<file path="src/rtl/gcd_client.sv">
// Request-side driver for the GCD coprocessor: issues LFSR operand pairs,
// bounds in-flight requests and checks every result against its smaller operand.
module gcd_client #(
    parameter int          W       = 32,
    parameter int          MAX_OUT = 4,
    parameter logic [W-1:0] TAPS   = 32'h80200003
) (
    input  logic         clk,
    input  logic         reset,
    input  logic         start,
    input  logic [15:0]  count,
    input  logic [W-1:0] seed,
    output logic [W-1:0] operands_bits_A,
    output logic [W-1:0] operands_bits_B,
    output logic         operands_val,
    input  logic         operands_rdy,
    input  logic [W-1:0] result_bits,
    input  logic         result_val,
    output logic         result_rdy,
    output logic         busy,
    output logic         done,
    output logic [15:0]  sent_count,
    output logic [15:0]  recv_count,
    output logic [W-1:0] checksum,
    output logic         error
);

    localparam int AW = $clog2(MAX_OUT);
    localparam int OW = AW + 1;

    typedef enum logic [1:0] {IDLE, RUN, DONE} state_t;

    state_t        state;
    logic [15:0]   limit;
    logic [W-1:0]  lfsr;
    logic [W-1:0]  min_q [MAX_OUT];
    logic [AW-1:0] wr_ptr;
    logic [AW-1:0] rd_ptr;
    logic [OW-1:0] outstanding;

    logic          op_fire;
    logic          res_fire;
    logic          res_bad;
    logic [W-1:0]  rot;
    logic [W-1:0]  lfsr_next;
    logic [W-1:0]  op_min;
    logic [W-1:0]  head;
    logic [15:0]   sent_next;
    logic [15:0]   recv_next;
    logic [OW-1:0] out_next;

    // B is a fixed rotation of the LFSR register, so both operands are flop outputs
    assign rot             = {lfsr[W/2-1:0], lfsr[W-1:W/2]};
    assign operands_bits_A = lfsr;
    assign operands_bits_B = rot;

    assign op_fire   = operands_val & operands_rdy;
    assign res_fire  = result_val & result_rdy;
    assign lfsr_next = lfsr[0] ? ((lfsr >> 1) ^ TAPS) : (lfsr >> 1);
    assign op_min    = (lfsr < rot) ? lfsr : rot;
    assign head      = min_q[rd_ptr];
    assign res_bad   = (result_bits == '0) || (result_bits > head);
    assign sent_next = sent_count + {15'd0, op_fire};
    assign recv_next = recv_count + {15'd0, res_fire};
    assign out_next  = outstanding + OW'(op_fire) - OW'(res_fire);

    always_ff @(posedge clk) begin
        if (op_fire) begin
            min_q[wr_ptr] <= op_min;
        end
    end

    always_ff @(posedge clk) begin
        if (reset) begin
            state        <= IDLE;
            limit        <= '0;
            lfsr         <= W'(1);
            wr_ptr       <= '0;
            rd_ptr       <= '0;
            outstanding  <= '0;
            operands_val <= 1'b0;
            result_rdy   <= 1'b0;
            busy         <= 1'b0;
            done         <= 1'b0;
            sent_count   <= '0;
            recv_count   <= '0;
            checksum     <= '0;
            error        <= 1'b0;
        end else begin
            done <= 1'b0;
            unique case (state)
                IDLE: begin
                    if (start) begin
                        limit       <= count;
                        lfsr        <= (seed == '0) ? W'(1) : seed;
                        wr_ptr      <= '0;
                        rd_ptr      <= '0;
                        outstanding <= '0;
                        sent_count  <= '0;
                        recv_count  <= '0;
                        checksum    <= '0;
                        error       <= 1'b0;
                        if (count == 16'd0) begin
                            state <= DONE;
                            done  <= 1'b1;
                        end else begin
                            state        <= RUN;
                            busy         <= 1'b1;
                            operands_val <= 1'b1;
                        end
                    end
                end
                RUN: begin
                    if (op_fire) begin
                        lfsr   <= lfsr_next;
                        wr_ptr <= wr_ptr + AW'(1);
                    end
                    if (res_fire) begin
                        rd_ptr   <= rd_ptr + AW'(1);
                        checksum <= checksum + result_bits;
                        if (res_bad) begin
                            error <= 1'b1;
                        end
                    end
                    sent_count  <= sent_next;
                    recv_count  <= recv_next;
                    outstanding <= out_next;
                    if (recv_next == limit) begin
                        state        <= DONE;
                        busy         <= 1'b0;
                        done         <= 1'b1;
                        operands_val <= 1'b0;
                        result_rdy   <= 1'b0;
                    end else begin
                        operands_val <= (sent_next < limit) &&
                                        (out_next < OW'(MAX_OUT));
                        result_rdy   <= (out_next != '0);
                    end
                end
                DONE: begin
                    state <= IDLE;
                end
                default: begin
                    state <= IDLE;
                end
            endcase
        end
    end

endmodule
</file>
<file path="config.mk">
export PLATFORM = asap7
export DESIGN_NAME = gcd_client
export DESIGN_NICKNAME = d
export VERILOG_FILES = /design/src/rtl/gcd_client.sv
export SDC_FILE = /design/constraint.sdc
export NUM_CORES = 1
export LEC_CHECK = 0
export BUFFER_PORTS_ARGS = -buffer_cell BUFx2_ASAP7_75t_R
export CAP_MARGIN = 20
export CORE_UTILIZATION = 57
export CORNER = BC
export DETAILED_ROUTE_END_ITERATION = 6
export PLACE_DENSITY_LB_ADDON = 0.25
export SLEW_MARGIN = 20
export SYNTH_ARGS = -nofsm -noshare
export SYNTH_HDL_FRONTEND = slang
export SYNTH_SLANG_ARGS = --single-unit
</file>
<file path="constraint.sdc">
# times in ps, capacitances in fF
create_clock -name clk -period 600 [get_ports clk]
set_clock_uncertainty 10 [all_clocks]
set_input_delay 90 -clock clk [delete_from_list [all_inputs] [get_ports clk]]
set_output_delay 90 -clock clk [all_outputs]
set_load 5 [all_outputs]
</file>
<file path="asap7_excerpts/config.mk">
# From asap7/config.mk (excerpt)
# The design's config.mk overrides what is set with ?=.
export DONT_USE_CELLS          = *x1p*_ASAP7* *xp*_ASAP7*
export DONT_USE_CELLS          += SDF* ICG*
export PLACE_DENSITY ?= 0.60
export MIN_ROUTING_LAYER       ?= M2
export MIN_CLK_ROUTING_LAYER   ?= M4
export MAX_ROUTING_LAYER       ?= M7
</file>
<file path="asap7_excerpts/tech.lef">
# From asap7/lef/asap7_tech_1x_201209.lef (excerpt)
LAYER M1
  TYPE ROUTING ;
  DIRECTION VERTICAL ;
  PITCH 0.036 ;
  WIDTH 0.018 ;
END M1
LAYER M2
  TYPE ROUTING ;
  DIRECTION HORIZONTAL ;
  WIDTH 0.018 ;
  PITCH 0.045 0.036 ;
END M2
LAYER M3
  TYPE ROUTING ;
  DIRECTION VERTICAL ;
  PITCH 0.036 ;
  WIDTH 0.018 ;
END M3
LAYER M4
  TYPE ROUTING ;
  DIRECTION HORIZONTAL ;
  PITCH 0.048 ;
  WIDTH 0.024 ;
END M4
LAYER M5
  TYPE ROUTING ;
  DIRECTION VERTICAL ;
  PITCH 0.048 ;
  WIDTH 0.024 ;
END M5
LAYER M6
  TYPE ROUTING ;
  DIRECTION HORIZONTAL ;
  PITCH 0.064 ;
  WIDTH 0.032 ;
END M6
LAYER M7
  TYPE ROUTING ;
  DIRECTION VERTICAL ;
  PITCH 0.064 ;
  WIDTH 0.032 ;
  TYPE ROUTING ;
  DIRECTION VERTICAL ;
END M7
# From asap7/lef/asap7sc7p5t_28_R_1x_220121a.lef (excerpt)
SITE asap7sc7p5t
  CLASS CORE ;
  SIZE 0.054 BY 0.270 ;
END asap7sc7p5t
</file>
<file path="asap7_excerpts/setRC.tcl">
# From asap7/setRC.tcl (excerpt)
# kohm/um and fF/um, for estimates until the routed wires are extracted.
set_layer_rc -layer M2 -resistance 4.62311E-02 -capacitance 1.84542E-01
set_layer_rc -layer M3 -resistance 3.63251E-02 -capacitance 1.53955E-01
set_layer_rc -layer M4 -resistance 2.03083E-02 -capacitance 1.89434E-01
set_layer_rc -layer M5 -resistance 1.93005E-02 -capacitance 1.71593E-01
set_layer_rc -layer M6 -resistance 1.18619E-02 -capacitance 1.76146E-01
set_layer_rc -layer M7 -resistance 1.25311E-02 -capacitance 1.47030E-01
set_wire_rc -signal -resistance 3.23151E-02 -capacitance 1.73323E-01
set_wire_rc -clock -resistance 5.13971E-02 -capacitance 1.44549E-01
</file>
<file path="asap7_excerpts/cells.lib">
/* Excerpt of the cell library that the flow read, with its values unchanged. Cells: for some kinds
   of gate, the type with the most instances after synthesis (run 1). Some cells of the worst setup
   path after synthesis (run 1) are included. Some of that path's arcs have their delay table, with
   only the index points near the path's slews and loads. Of an arc's conditions, only those that
   set its delay on the path are kept. Units and nominal conditions, the same in each file, are
   given once. Other cells, attributes and tables are omitted. */
/* asap7/lib/NLDM/asap7sc7p5t_AO_RVT_FF_nldm_211120.lib.gz */
library (asap7sc7p5t_AO_RVT_FF_nldm_211120) {
  delay_model : table_lookup;
  capacitive_load_unit (1,ff);
  leakage_power_unit : "1pW";
  time_unit : "1ps";
  voltage_unit : "1V";
  nom_temperature : 0;
  nom_voltage : 0.77;
  operating_conditions (PVT_0P77V_0C) {
    process : 1;
    temperature : 0;
    voltage : 0.77;
  }
  cell (AO21x1_ASAP7_75t_R) {
    area : 0.08748;
    leakage_power () {
      value : 82.0151;
    }
    pin (Y) {
      direction : output;
      function : "(A1 * A2) + (B)";
    }
    pin (A1) {
      direction : input;
      capacitance : 0.620008;
    }
    pin (A2) {
      direction : input;
      capacitance : 0.634173;
    }
    pin (B) {
      direction : input;
      capacitance : 0.634463;
    }
  }
}
/* asap7/lib/NLDM/asap7sc7p5t_INVBUF_RVT_FF_nldm_220122.lib.gz */
library (asap7sc7p5t_INVBUF_RVT_FF_nldm_211120) {
  lu_table_template (delay_template_7x7_x1) {
    variable_1 : input_net_transition;
    variable_2 : total_output_net_capacitance;
  }
  cell (BUFx3_ASAP7_75t_R) {
    area : 0.08748;
    pin (Y) {
      direction : output;
      function : "A";
      timing () {
        related_pin : "A";
        timing_sense : positive_unate;
        timing_type : combinational;
        cell_fall (delay_template_7x7_x1) {
          index_1 ("10, 20");
          index_2 ("5.76, 11.52, 23.04");
          values ( \
            "18.1104, 22.91, 31.9999", \
            "21.196, 26.0084, 35.091" \
          );
        }
      }
    }
    pin (A) {
      direction : input;
      capacitance : 0.693513;
    }
  }
  cell (INVx1_ASAP7_75t_R) {
    area : 0.04374;
    leakage_power () {
      value : 32.6162;
    }
    pin (Y) {
      direction : output;
      function : "!A";
    }
    pin (A) {
      direction : input;
      capacitance : 0.683716;
    }
  }
}
/* asap7/lib/NLDM/asap7sc7p5t_OA_RVT_FF_nldm_211120.lib.gz */
library (asap7sc7p5t_OA_RVT_FF_nldm_211120) {
  lu_table_template (delay_template_7x7_x1) {
    variable_1 : input_net_transition;
    variable_2 : total_output_net_capacitance;
  }
  cell (OA211x2_ASAP7_75t_R) {
    area : 0.11664;
    pin (Y) {
      direction : output;
      function : "(A1 * B * C) + (A2 * B * C)";
      timing () {
        related_pin : "B";
        timing_sense : positive_unate;
        timing_type : combinational;
        when : "(A1 * A2 * C)";
        cell_fall (delay_template_7x7_x1) {
          index_1 ("5, 10");
          index_2 ("1.44, 2.88, 5.76");
          values ( \
            "25.5709, 28.4498, 33.0229", \
            "27.1545, 30.0301, 34.6137" \
          );
        }
      }
    }
    pin (A1) {
      direction : input;
      capacitance : 0.541166;
    }
    pin (A2) {
      direction : input;
      capacitance : 0.570419;
    }
    pin (B) {
      direction : input;
      capacitance : 0.437017;
    }
    pin (C) {
      direction : input;
      capacitance : 0.447261;
    }
  }
}
/* asap7/lib/NLDM/asap7sc7p5t_SIMPLE_RVT_FF_nldm_211120.lib.gz */
library (asap7sc7p5t_SIMPLE_RVT_FF_nldm_250407) {
  lu_table_template (delay_template_7x7) {
    variable_1 : input_net_transition;
    variable_2 : total_output_net_capacitance;
  }
  cell (NAND2x1_ASAP7_75t_R) {
    area : 0.08748;
    cell_leakage_power : 73.0228;
    leakage_power () {
      value : 73.0228;
    }
    pin (Y) {
      direction : output;
      function : "(!A) + (!B)";
    }
    pin (A) {
      direction : input;
      capacitance : 1.07898;
    }
    pin (B) {
      direction : input;
      capacitance : 1.08055;
    }
  }
  cell (OR4x2_ASAP7_75t_R) {
    area : 0.11664;
    pin (Y) {
      direction : output;
      function : "(A) + (B) + (C) + (D)";
      timing () {
        related_pin : "C";
        timing_sense : positive_unate;
        timing_type : combinational;
        cell_fall (delay_template_7x7) {
          index_1 ("5, 10, 20, 40");
          index_2 ("2.88, 5.76");
          values ( \
            "34.4198, 39.6615", \
            "35.3186, 40.5636", \
            "37.0467, 42.2917", \
            "40.4303, 45.6838" \
          );
        }
      }
    }
    pin (A) {
      direction : input;
      capacitance : 0.656953;
    }
    pin (B) {
      direction : input;
      capacitance : 0.61397;
    }
    pin (C) {
      direction : input;
      capacitance : 0.611683;
    }
    pin (D) {
      direction : input;
      capacitance : 0.629715;
    }
  }
  cell (XNOR2x1_ASAP7_75t_R) {
    area : 0.17496;
    pin (Y) {
      direction : output;
      function : "(A * B) + (!A * !B)";
      timing () {
        related_pin : "B";
        timing_sense : positive_unate;
        timing_type : combinational;
        when : "A";
        cell_fall (delay_template_7x7) {
          index_1 ("5, 10, 20");
          index_2 ("0.72, 1.44, 2.88, 5.76");
          values ( \
            "12.7984, 14.541, 17.7088, 23.6464", \
            "14.4769, 16.2106, 19.374, 25.3237", \
            "17.4439, 19.1772, 22.3421, 28.3124" \
          );
        }
      }
    }
    pin (A) {
      direction : input;
      capacitance : 1.68122;
    }
    pin (B) {
      direction : input;
      capacitance : 1.69924;
    }
  }
}
/* asap7/lib/NLDM/asap7sc7p5t_SEQ_RVT_FF_nldm_220123.lib */
library (asap7sc7p5t_SEQ_RVT_FF_nldm_220123) {
  cell (DFFHQNx1_ASAP7_75t_R) {
    area : 0.2916;
    leakage_power () {
      value : 150.698;
    }
    pin (QN) {
      direction : output;
      function : "IQN";
    }
    pin (CLK) {
      direction : input;
      capacitance : 0.52201;
    }
    pin (D) {
      direction : input;
      capacitance : 0.62135;
    }
    ff (IQN,IQNN) {
      clocked_on : "CLK";
      next_state : "!D";
    }
  }
}
</file>
Word-level counts from Yosys, hierarchy flattened
Memories as Yosys holds them, arrays and structs flattened. A register that Yosys moved wholly into a read port is not among the register bits.
Cells that the tools add are included.
{"block": "word_totals", "regBits": 126, "ramBits": 128, "inputBits": 85, "wordCells": 95, "n_memories": 1}
{"block": "classes", "addsub": 7, "n_lt_le_gt_ge": 4, "eq_ne": 8, "n_mux": 42, "n_bitwise": 3, "n_reduce_logical": 16}
{"name": "min_q", "depth": 4, "word_bits": 32, "read_ports": 1, "rd_ports_with_merged_regs": 1, "wr": 1, "line": "36", "text": "logic [W-1:0] min_q [MAX_OUT];"}
{"operator": "$mux W32", "count": 7}
{"operator": "$pmux W32 S2", "count": 2}
{"operator": "$logic_not A32 Y1", "count": 2}
{"operator": "$pmux W16 S2", "count": 2}
{"operator": "$add A16 B1 Y16", "count": 2}
{"operator": "$add A32 B32 Y32", "count": 1}
{"operator": "$gt A32 B32 Y1", "count": 1}
{"operator": "$lt A32 B32 Y1", "count": 1}
{"operator": "$eq A16 B16 Y1", "count": 1}
{"operator": "$logic_not A16 Y1", "count": 1}
{"operator": "$lt A16 B16 Y1", "count": 1}
{"operator": "$mux W16", "count": 1}
{"operator": "$mux W2", "count": 8}
{"operator": "$mux W1", "count": 13}
{"operator": "$ne A2 B2 Y1 const B", "count": 6}
{"operator": "$pmux W2 S2", "count": 3}
{"operator": "$reduce_and A3 Y1", "count": 3}
{"operator": "$pmux W1 S2", "count": 4}
{"operator": "$reduce_and A4 Y1", "count": 2}
{"operator": "$pmux W3 S2", "count": 1}
{"operator": "$reduce_and A2 Y1", "count": 3}
{"operator": "$add A2 B1 Y2 const B", "count": 2}
{"operator": "$not A3 Y4", "count": 1}
{"operator": "$add A3 B1 Y3", "count": 1}
{"operator": "other kinds (10)", "count": 11}

Longest topological paths before layout
Gate-level depths: netlist (run 1).
{"block": "logic_depth", "depth_word": 7, "ltp_mapped": 13, "ltp_nobuf": 12}

Worst setup path after synthesis (run 1)
Ideal clock, no wire load.
{"block": "synth_timing", "kind": "input to register", "startpoint": "input result_val", "endpoint": "register result_rdy", "t_arrival_ps": 347.1, "setup_slack_ps": 232.8, "cell_stages": 11, "path_buffers": 1, "path_cell_list": "INVx1 OR5x1 BUFx3 OR4x2 OR3x1 XNOR2x1 XNOR2x1 OR5x1 OR4x2 AO21x1 OA211x2"}
{"block": "synth_via", "elab_chain_len": 4, "elab_cells_between_ends": 6, "classes_between": "2 x add/sub; 1 x eq/ne; 1 x mux; 1 x bitwise; 1 x reduce/logical"}
{"element": "start, declared", "line": "18", "text": "input logic result_val,"}
{"element": "$and A1 B1 Y1 (*)", "line": "58", "text": "assign res_fire = result_val & result_rdy;"}
{"element": "$add A16 B1 Y16 or $sub A3 B1 Y3 (tied branches)", "line": "64, 65"}
{"element": "$eq A16 B16 Y1 or $reduce_bool A3 Y1 (tied branches)", "line": "128, 137"}
{"element": "$mux W1 (*)", "line": "128", "text": "if (recv_next == limit) begin"}
{"element": "end signal, assigned", "line": "137", "text": "result_rdy <= (out_next != '0);"}
{"element": "end, declared", "line": "19", "text": "output logic result_rdy,"}
Every way passes the cells marked *; elsewhere a longest branch is shown, timed or not.
A chain may end at the register's enable or synchronous reset.

Cells and area after synthesis (run 1), for the excerpt's cell types
{"cell": "DFFHQNx1", "count": 256, "total_area_um2": 74.650}
{"cell": "INVx1", "count": 232, "total_area_um2": 10.148}
{"cell": "AO21x1", "count": 224, "total_area_um2": 19.596}
{"cell": "NAND2x1", "count": 197, "total_area_um2": 17.234}
{"cell": "OA211x2", "count": 134, "total_area_um2": 15.630}
{"cell": "XNOR2x1", "count": 4, "total_area_um2": 0.700}
{"cell": "OR4x2", "count": 2, "total_area_um2": 0.233}
{"cell": "BUFx3", "count": 1, "total_area_um2": 0.087}
{"cell": "types not in the excerpt (35)", "count": 1069, "total_area_um2": 112.674}
{"cell": "total", "count": 2119, "total_area_um2": 250.951}

Worst setup path after synthesis (run 1), arc by arc
Ideal clock, no wire load.
{"block": "synth_launch", "kind": "input to register", "port_arrival_ps": 90.0}
{"cell": "INVx1", "arc": "A to Y", "edge_in_out": "rise to fall", "in_slew_ps": 0.0, "load_cap_fF": 1.15, "cell_delay_ps": 4.3}
{"cell": "OR5x1", "arc": "D to Y", "edge_in_out": "fall to fall", "in_slew_ps": 6.2, "load_cap_fF": 0.69, "cell_delay_ps": 31.1}
{"cell": "BUFx3", "arc": "A to Y", "edge_in_out": "fall to fall", "in_slew_ps": 11.4, "load_cap_fF": 5.86, "cell_delay_ps": 18.6}
{"cell": "OR4x2", "arc": "C to Y", "edge_in_out": "fall to fall", "in_slew_ps": 13.0, "load_cap_fF": 4.13, "cell_delay_ps": 38.1}
{"cell": "OR3x1", "arc": "B to Y", "edge_in_out": "fall to fall", "in_slew_ps": 19.3, "load_cap_fF": 1.70, "cell_delay_ps": 25.6}
{"cell": "XNOR2x1", "arc": "B to Y", "edge_in_out": "fall to fall", "in_slew_ps": 13.6, "load_cap_fF": 2.33, "cell_delay_ps": 19.2}
{"cell": "XNOR2x1", "arc": "B to Y", "edge_in_out": "fall to fall", "in_slew_ps": 19.0, "load_cap_fF": 0.57, "cell_delay_ps": 16.8}
{"cell": "OR5x1", "arc": "A to Y", "edge_in_out": "fall to fall", "in_slew_ps": 10.8, "load_cap_fF": 0.66, "cell_delay_ps": 25.7}
{"cell": "OR4x2", "arc": "A to Y", "edge_in_out": "fall to fall", "in_slew_ps": 11.0, "load_cap_fF": 4.53, "cell_delay_ps": 35.5}
{"cell": "AO21x1", "arc": "A1 to Y", "edge_in_out": "fall to fall", "in_slew_ps": 20.2, "load_cap_fF": 0.43, "cell_delay_ps": 17.8}
{"cell": "OA211x2", "arc": "B to Y", "edge_in_out": "fall to fall", "in_slew_ps": 6.1, "load_cap_fF": 0.62, "cell_delay_ps": 24.3}
{"block": "synth_path_end", "t_arrival_ps": 347.1, "required_time_ps": 579.9, "setup_slack_ps": 232.8}

==> results of run 1 <==
final timing paths:
path / startpoint / to / slack (ps) / cells after the start
worst min-delay path: count[4] / limit[4]$_SDFFE_PP0P_ / 22 / 2
worst min register to register: min_q[3][15]$_DFFE_PP_ / min_q[3][15]$_DFFE_PP_ / 28 / 1
worst max register to register: flip-flop / error$_SDFFE_PP0P_ / 188 / 11
worst max-delay path: flip-flop / error$_SDFFE_PP0P_ / 188 / 11
per-layer routing:
metal	share of wire (%)	GRT usage (%)
M7	0	0
M6	0	0
M5	3.2	2.852
M4	11	2.968
M3	49	26.78
M2	37	30.34
Yosys cell counts (all sizes together) (13+ instances only):
cell,count
DFFHQN,256
INV,232
AO21,224
NAND2,197
BUF,166
NOR2,159
OA211,134
AND2,101
OA21,98
OR3,85
XNOR2,84
AND3,55
MAJ,41
AOI211,39
AOI21,38
OAI21,35
OR4,30
OR2,26
AND4,20
XOR2,15
AO22,14
OR5,13
through the flow:
step | total power [W] | setup slack [ps] | area [um2]
after global routing | 0.002206 | 178.9 | 268.3
after global placement | 0.001594 | 200.4 | 260.1
after detailed placement | 0.001601 | 196.8 | 260.1
after floorplan | 0.001498 | 232.8 | 251.0
after CTS | 0.002148 | 206.6 | 268.0
final | 0.002152 | 187.9 | 268.3
power by group:
group / switching (W) / total [W] / internal, W / leakage (nW)
Combinational: 0.000368 / 0.000732 / 0.000364 / 134
Sequential: 0.0000798 / 0.000856 / 0.000776 / 39.5
Clock: 0.000242 / 0.000564 / 0.000322 / 6.62
cells in the final DEF (no fill, tap or decap), types with 39 or more instances in the layout:
master,netlist,final
OA211x2,134,134
OA21x2,98,98
AND3x1,55,52
BUFx2,165,227
INVx1,232,232
NAND2x1,197,196
MAJx2,41,41
NOR2x1,159,159
AOI211x1,39,39
DFFHQNx1,256,255
AND2x2,101,101
AO21x1,224,224
XNOR2x2,80,80
OR3x1,85,85
final cells by class:
cell class | instances | area [um2]
Inverter | 232 | 10.15
Timing Repair Buffer | 227 | 16.99
Multi-Input combinational cell | 1465 | 154.1
Fill cell | 2440 | 167.3
Clock buffer | 51 | 7.713
Tap cell | 154 | 4.491
Clock inverter | 2 | 0.1458
Sequential cell | 256 | 74.66
flip-flops by register name, indices dropped and copies added, names as in the netlist, named ones only:
name	cells
done	1
busy	1
rd_ptr	2
error	1
wr_ptr	2
min_q	128
operands_bits_A	32
result_rdy	1
state	2
sent_count	16
operands_val	1
recv_count	16
limit	16
checksum	32
outstanding	3
critical path, stage by stage (launching register included):
cell	delay [ps]
DFFHQNx2	101
BUFx3	58
NAND2x1	14
OA211x2	23
OR3x1	17
AND4x1	28
AND3x1	23
AND3x1	21
AO33x2	23
OA211x2	19
OA21x2	15
OA211x2	18
cell families after synthesis:
group           Yosys count  synth area share, %
buf+inv                 398                8.872
compound gates          622                27.47
simple gates            701                25.26
fa+ha+maj                43                2.307
xor+xnor                 99                6.350
flops                   256                29.75
==> flow_summary.ini, run 1 <==
[run]
maxCapViolations = 0

[grt]
overflow = 0
grt_usage_pct = 12.97
grt_pass1_wl_um = 9028
grt_max_degree = 94
grt_pass1_vias = 17490

[yosys]
synth_flop_cell = DFFHQNx1
yosysUniqueCellTypes = 43
yosys.area.top_type = DFFHQNx1
netlist_area_um2 = 251.0
ys_warn_count = 1
synth_seq_cells = 256
syn-num-nets = 2206
async_reset_ff_share_pct = 0
synth_top_area_share_pct = 29.75
synthCells = 2119
ys_seq_area_share_pct = 29.75
netlist_top_cells_area = DFFHQNx1 (30%), AO21x1 (7.8%), NAND2x1 (6.9%)
avgSynthCellArea_um2 = 0.1184

[timing]
min_period_over_period_pct = 68.68
max_slew_margin_pct = 18.30
whs_ps = 21.54
rsz0062_at_grt = no
final.setup.tns_ps = 0
finalHoldViolCount = 0
slew_violations = 0
fmax_mhz = 2427
finalCriticalPeriod_ps = 412.1
setup_viol = 0
tightestPinTransition_ps = 261.4

[layout]
fin_nets = 2299
antennaDiodeCount = 0
utilization_pct = 61.59
drive_above_1_share_pct = 35.74
area_growth_pct = 6.908
final_cells = 2387

[route]
drt-m2-wl_um = 2215
route.detailed.drc = 0
vias = 19380
routed_wl_um = 5919
via_per_inst = 8.118
wl_per_cell_um = 2.480
first_iter_violations = 383
ant_nets = 0
wl_m4_um = 642
wl_m3_um = 2871
firstDrtPassIters = 4

[outcome]
status = finished, final reports clean

[floorplan]
core_um2 = 435.6
die_y_um = 22.98
die_width_um = 22.98
io_pins = 218
start_util_pct = 57.61
fp-row-count = 77
dieArea_um2 = 528.2

[worst_setup_path]
crit_path_end_kind = flip-flop
worst-setup-path-type = reg -> reg
worstSetupStartpointType = flip-flop
cp.required_ps = 658
cp_max_fo = 57
arrival_ps = 470

[clocking]
cts.sinks = 256
htreeDepth = 1
post_cts_resized = 0
cts.path.max_buffers = 3
cts_tree = done
clock-root-buffer = BUFx4
cts_made_buffers = 30
clock_latency_ps = 80
cts.clk_slew.worst_paths_ps = 13
cts_hold_buf = 0
postCtsSetupBuffers = 0

[pwr]
power_density_nw_per_um2 = 8022
vdd_drop_max_uv = 2753
leakagePower_nw = 179.7

[placed_design]
gp_congestion = 0.5843
dpl.cell_count = 2333
dp_hpwl_um = 4352
portBuffers = 217

[min_path]
hp-class = in -> reg
Power figures use the tool's default switching activity.
==> run 2, diff against run 1 <==
--- a/config.mk
+++ b/config.mk
@@ -5,6 +5,7 @@
 export SDC_FILE = /design/constraint.sdc
 export NUM_CORES = 1
 export LEC_CHECK = 0
+export ABC_AREA = 1
 export BUFFER_PORTS_ARGS = -buffer_cell BUFx2_ASAP7_75t_R
 export CAP_MARGIN = 20
 export CORE_UTILIZATION = 57
==> constraint.sdc (replaced) <==
# times in ps, capacitances in fF
create_clock -name clk -period 380 [get_ports clk]
set_clock_uncertainty 10 [all_clocks]
set_input_delay 57 -clock clk [delete_from_list [all_inputs] [get_ports clk]]
set_output_delay 57 -clock clk [all_outputs]
set_load 5 [all_outputs]
==> flow_summary.ini, run 2 <==
[outcome]
status = finished, final reports clean

[worst_setup_path]
cp.required_ps = 422
cp.depth = 12
arrival_ps = 382
crit_chain = INVx2 > NOR2x1 > AO21x1 > OA21x2 > OA21x2 > OA21x2 > OAI21x1 > AOI21x1 > OR2x2 > NOR2x1 > OAI21x1 > NAND2x1
crit_top_cell = OA21x2
reg2reg_depth = 12
cpLargestDelayFamily = simple AND/OR/NAND/NOR gates
worstSetupStartpointType = flip-flop
cp_max_fo = 30
cp_num_buf_inv = 1
crit_path_end_kind = flip-flop
max_stage_delay_ps = 62
worst-setup-path-type = reg -> reg
slowest_stage = OR2x2

[clocking]
cts.path.max_buffers = 3
cts_made_buffers = 16
post_cts_resized = 0
cts.sinks = 256
clock-root-buffer = BUFx8
htreeDepth = 1
cts.clk_slew.worst_paths_ps = 16
clock_latency_ps = 66
cts_tree = done

[route]
via_per_inst = 7.633
ant_nets = 0
routed_wl_um = 6459
vias = 20590
first_iter_violations = 404
top_layer_used = M5
wl_m4_um = 769
drt-m2-wl_um = 2396
route.detailed.drc = 0
wl_m3_um = 3147
wl_per_cell_um = 2.395
firstDrtPassIters = 5

[timing]
fmax_mhz = 2935
slew_violations = 0
finalHoldViolCount = 0
tightestPinTransition_ps = 162.6
setup_viol = 0
final.setup.tns_ps = 0
max_slew_margin_pct = 49.19
finalCriticalPeriod_ps = 340.7
whs_ps = 5.612
rsz0062_at_grt = no
min_period_over_period_pct = 89.65

[layout]
regMostFlops = min_q
fin_nets = 2614
multiInputGateArea_um2 = 175.2
largest_reg_flops = 128
antennaDiodeCount = 0
drive_above_1_share_pct = 30.69
final-seq-area_um2 = 74.66
area_growth_pct = 7.268
layout_commonest_cell = INVx1
stdcell_area_um2 = 295.5
num-fill-cells = 2526
mostFrequentLayoutCells = INVx1 (315), NAND2x1 (301), DFFHQNx1 (255), NOR2x1 (246), BUFx2 (239)

[floorplan]
start_util_pct = 57.45
die_width_um = 23.98
dieArea_um2 = 575.1
fp-row-count = 81
core_um2 = 479.5
io_pins = 218
die_y_um = 23.98

[yosys]
yosysUniqueCellTypes = 41
synthCells = 2395
yosys.area.top_type = DFFHQNx1
synth_seq_cells = 256
netlist_area_um2 = 275.4
async_reset_ff_share_pct = 0
netlist_top_cells_area = DFFHQNx1 (27%), NAND2x1 (9.6%), NOR2x1 (7.8%)
ys_seq_area_share_pct = 27.10
synth_flop_cell = DFFHQNx1
yosysMostFrequentCell = INVx1
avgSynthCellArea_um2 = 0.1150
synthTopCellsByCount = INVx1 (316), NAND2x1 (301), DFFHQNx1 (256)
synth_top_area_share_pct = 27.10
ys_warn_count = 1
syn-num-nets = 2482

[grt]
grt_pass1_vias = 18980
grt_max_degree = 55
grt_usage_pct = 13.21
grt_pass1_wl_um = 9920
overflow = 0

[placed_design]
dpl_cell_area_um2 = 288.0
gp_congestion = 0.5857
dp_hpwl_um = 4931
portBuffers = 217

[pwr]
clockPowerShare_pct = 20.4
vdd_drop_max_uv = 6340
p_int_w = 0.002381
power_switching_w = 0.001463
comb_power_share_pct = 42.3
seq_power_share_pct = 37.3
leakagePower_nw = 196.5
sw_frac_of_total_pct = 38.06
power_density_nw_per_um2 = 13010

[min_path]
holdPathStages = 3
hp-class = in -> reg

[run]
maxCapViolations = 0
## run 2: changes by cell type after synthesis, moves of 28 or more
cell | before | now
NAND2x1 | 197 | 301
OAI21x1 | 35 | 173
OA211x2 | 134 | 35
INVx1 | 232 | 316
AOI21x1 | 38 | 112
OR2x2 | 26 | 64
AND2x2 | 101 | 129
AO21x1 | 224 | 123
NOR2x1 | 159 | 246
XNOR2x2 | 80 | 25
OR3x1 | 85 | 5
XOR2x2 | 15 | 66
## run 2: power groups by stage
| stage | clock (W) | sequential [W] | combinational [W] |
|---|---|---|---|
| final | 0.000785 | 0.00143 | 0.00163 |
| after global routing | 0.000815 | 0.00144 | 0.00169 |
| after detailed placement | 0 | 0.00147 | 0.00161 |
| after global placement | 0 | 0.00147 | 0.00160 |
| after CTS | 0.000787 | 0.00143 | 0.00162 |
| after floorplan | 0 | 0.00145 | 0.00144 |
## run 2: cell families (layout without fill, tap and decap cells)
kind of cell             after synthesis  in the layout  synth area share (%)
XOR/XNOR                              94             94                 5.489
adder cells (fa/ha/maj)               25             25                 1.244
AO/OA/AOI/OAI                        659            659                 26.89
AND/OR/NAND/NOR                      885            885                 29.96
flip-flops                           256            256                 27.10
buffers and inverters                476            616                 9.316
## run 2: metal layers
| metal | vias to the layer above | global-route usage [%] |
|---|---|---|
| M1 | 8016 | - |
| M2 | 11130 | 30.78 |
| M3 | 1280 | 27.47 |
| M4 | 164 | 3.922 |
| M5 | 0 | 1.897 |
| M6 | 0 | 0 |
| M7 | - | 0 |
## run 2: cell type report
| type | count | area share [%] |
|---|---|---|
| multi-input combinational | 1663 | 59.29 |
| sequential | 256 | 25.27 |
| timing repair buffer | 264 | 6.800 |
| inverter | 326 | 4.915 |
| clock buffer | 22 | 1.821 |
| tap | 162 | 1.599 |
| clock inverter | 4 | 0.3010 |
## run 2: per-stage QoR
| step | worst slack (ps) | total power (W) | std cells | util, % |
|---|---|---|---|---|
| finish | 39.33 | 0.003845 | 2697 | 61.62 |
| CTS | 53.91 | 0.003844 | 2697 | 61.62 |
| global route | 39.91 | 0.003947 | 2697 | 61.62 |
| global placement | 57.33 | 0.003069 | 2654 | 60.06 |
| detailed placement | 54.15 | 0.003082 | 2654 | 60.06 |
| floorplan | 85.86 | 0.002887 | 2395 | - |
## run 2: timing repair
action,4_1_cts,5_1_grt
hold buffers,17,0
endpoints found under the hold margin,17,0
endpoints found under the setup margin,0,0
setup buffers,0,0
## run 2: tightest hold or removal path: stages
cell	delay (ps)
BUFx2	11
BUFx2	13
OA21x2	16
## run 2: worst paths after layout
check	start	end	slack (ps)
worst max-delay path	operands_bits_A[1]$_SDFFE_PP0P_	min_q[0][12]$_DFFE_PP_	39
worst min-delay path	count[0]	limit[0]$_SDFFE_PP0P_	6
worst max register to register	operands_bits_A[1]$_SDFFE_PP0P_	min_q[0][12]$_DFFE_PP_	39
worst min register to register	error$_SDFFE_PP0P_	error$_SDFFE_PP0P_	27
==> run 3, diff against run 2 <==
--- a/config.mk
+++ b/config.mk
@@ -11,7 +11,9 @@
 export CORE_UTILIZATION = 57
 export CORNER = BC
 export DETAILED_ROUTE_END_ITERATION = 6
+export HOLD_SLACK_MARGIN = 12.0
 export PLACE_DENSITY_LB_ADDON = 0.25
+export REMOVE_ABC_BUFFERS = 1
 export SLEW_MARGIN = 20
 export SYNTH_ARGS = -nofsm -noshare
 export SYNTH_HDL_FRONTEND = slang
==> flow_summary.ini, run 3 (synthesis gave the netlist of run 2 again) <==
[outcome]
status = finished, final reports clean

[clocking]
htreeDepth = 1
cts_tree = done
cts_made_buffers = 16
cts.sinks = 256
cts_hold_buf = 36
postCtsSetupBuffers = 0
cts.clk_slew.worst_paths_ps = 18
post_cts_resized = 0
cts.path.max_buffers = 3
clock_latency_ps = 67
clock-root-buffer = BUFx8

[route]
vias = 20500
ant_nets = 0
via_per_inst = 7.560
drt-m2-wl_um = 2150
wl_m4_um = 702
wl_m3_um = 3459
route.detailed.drc = 0
firstDrtPassIters = 4
routed_wl_um = 6449
first_iter_violations = 418
wl_per_cell_um = 2.378

[layout]
regMostFlops = min_q
largest_reg_flops = 128
drive_above_1_share_pct = 31.06
stdcell_area_um2 = 297.1
multiInputGateArea_um2 = 175.2
utilization_pct = 61.95
final-seq-area_um2 = 74.66
mostFrequentLayoutCells = INVx1 (315), NAND2x1 (301), DFFHQNx1 (255), BUFx2 (253), NOR2x1 (246)
num-fill-cells = 2563
antennaDiodeCount = 0
area_growth_pct = 7.845
layout_commonest_cell = INVx1
fin_nets = 2630

[placed_design]
dpl_cell_area_um2 = 287.8
dp_hpwl_um = 4855
gp_congestion = 0.5865
portBuffers = 217

[pwr]
leakagePower_nw = 197.9
power_density_nw_per_um2 = 13150
vdd_drop_max_uv = 8216
finalPower_w = 0.003908

[floorplan]
die_y_um = 23.98
fp-row-count = 81
start_util_pct = 57.45
die_width_um = 23.98
core_um2 = 479.5
dieArea_um2 = 575.1
io_pins = 218

[timing]
whs_ps = 17.96
tightestPinTransition_ps = 175.9
max_slew_margin_pct = 45.02
setup_viol = 0
min_period_over_period_pct = 89.04
slew_violations = 0
final.setup.tns_ps = 0
fmax_mhz = 2956
rsz0062_at_grt = no
finalHoldViolCount = 0
finalCriticalPeriod_ps = 338.4

[grt]
grt_pass1_vias = 19260
grt_usage_pct = 13.16
grt_pass1_wl_um = 9904
grt_max_degree = 91
overflow = 0

[min_path]
hp-class = in -> reg

[worst_setup_path]
worst-setup-path-type = reg -> reg
worstSetupStartpointType = flip-flop
cp_max_fo = 90
cp.required_ps = 426
crit_path_end_kind = flip-flop
arrival_ps = 385

[run]
maxCapViolations = 0
[run 3: changes by cell type in the layout (fill, tap and decap cells not counted), sizes merged]
| cell | previous run | this run |
|---|---|---|
| BUF | 286 | 303 |
| INV | 328 | 327 |
| CKINVDC | 2 | 1 |
[run 3: final timing paths]
kind / depth (start not counted) / slack (ps) / start / endpoint
worst max-delay path: 13 / 42 / flip-flop / error$_SDFFE_PP0P_
worst max register to register: 13 / 42 / flip-flop / error$_SDFFE_PP0P_
worst min-delay path: 4 / 18 / count[10] / limit[10]$_SDFFE_PP0P_
worst min register to register: 1 / 27 / min_q[3][15]$_DFFE_PP_ / min_q[3][15]$_DFFE_PP_
[run 3: metal layers]
metal	part of all wire, %	vias up	GRT usage, %
M1	-	8048	-
M2	33	11100	27.68
M3	54	1200	30.44
M4	11	154	3.348
M5	2.1	0	1.723
M6	0	0	0
M7	0	-	0
[run 3: final cells by class]
type,count,area share [%]
clock buffers,23,2.081
clock inverters,2,0.1522
inverters,326,4.889
multi-input cells,1663,58.97
flip-flops and latches,256,25.13
well taps,162,1.590
repair buffers,280,7.181
[run 3: per-stage QoR]
step                      instances  setup slack (ps)
after CTS                      2712             57.77
after floorplan                2245            -221.7
final                          2712             41.65
after global routing           2712             37.55
after detailed placement       2651             55.69
after global placement         2651             59.30
[run 3: power by group]
part	switching (W)	total, W	internal [W]
combinational	0.000964	0.00164	0.000671
sequential	0.000112	0.00143	0.00132
clock	0.000383	0.000842	0.000460
[run 3: worst max-delay path: stages, from the launching register on]
cell and delay [ps]:
DFFHQNx2 45, BUFx6f 35, AOI211x1 41, NOR2x1 24, XOR2x2 28, NAND3x1 10
NOR2x1 10, NAND2x1 13, INVx1 10, NAND2x1 11, NOR2x1 11, AOI21x1 11
OAI21x1 10, AOI21x1 10
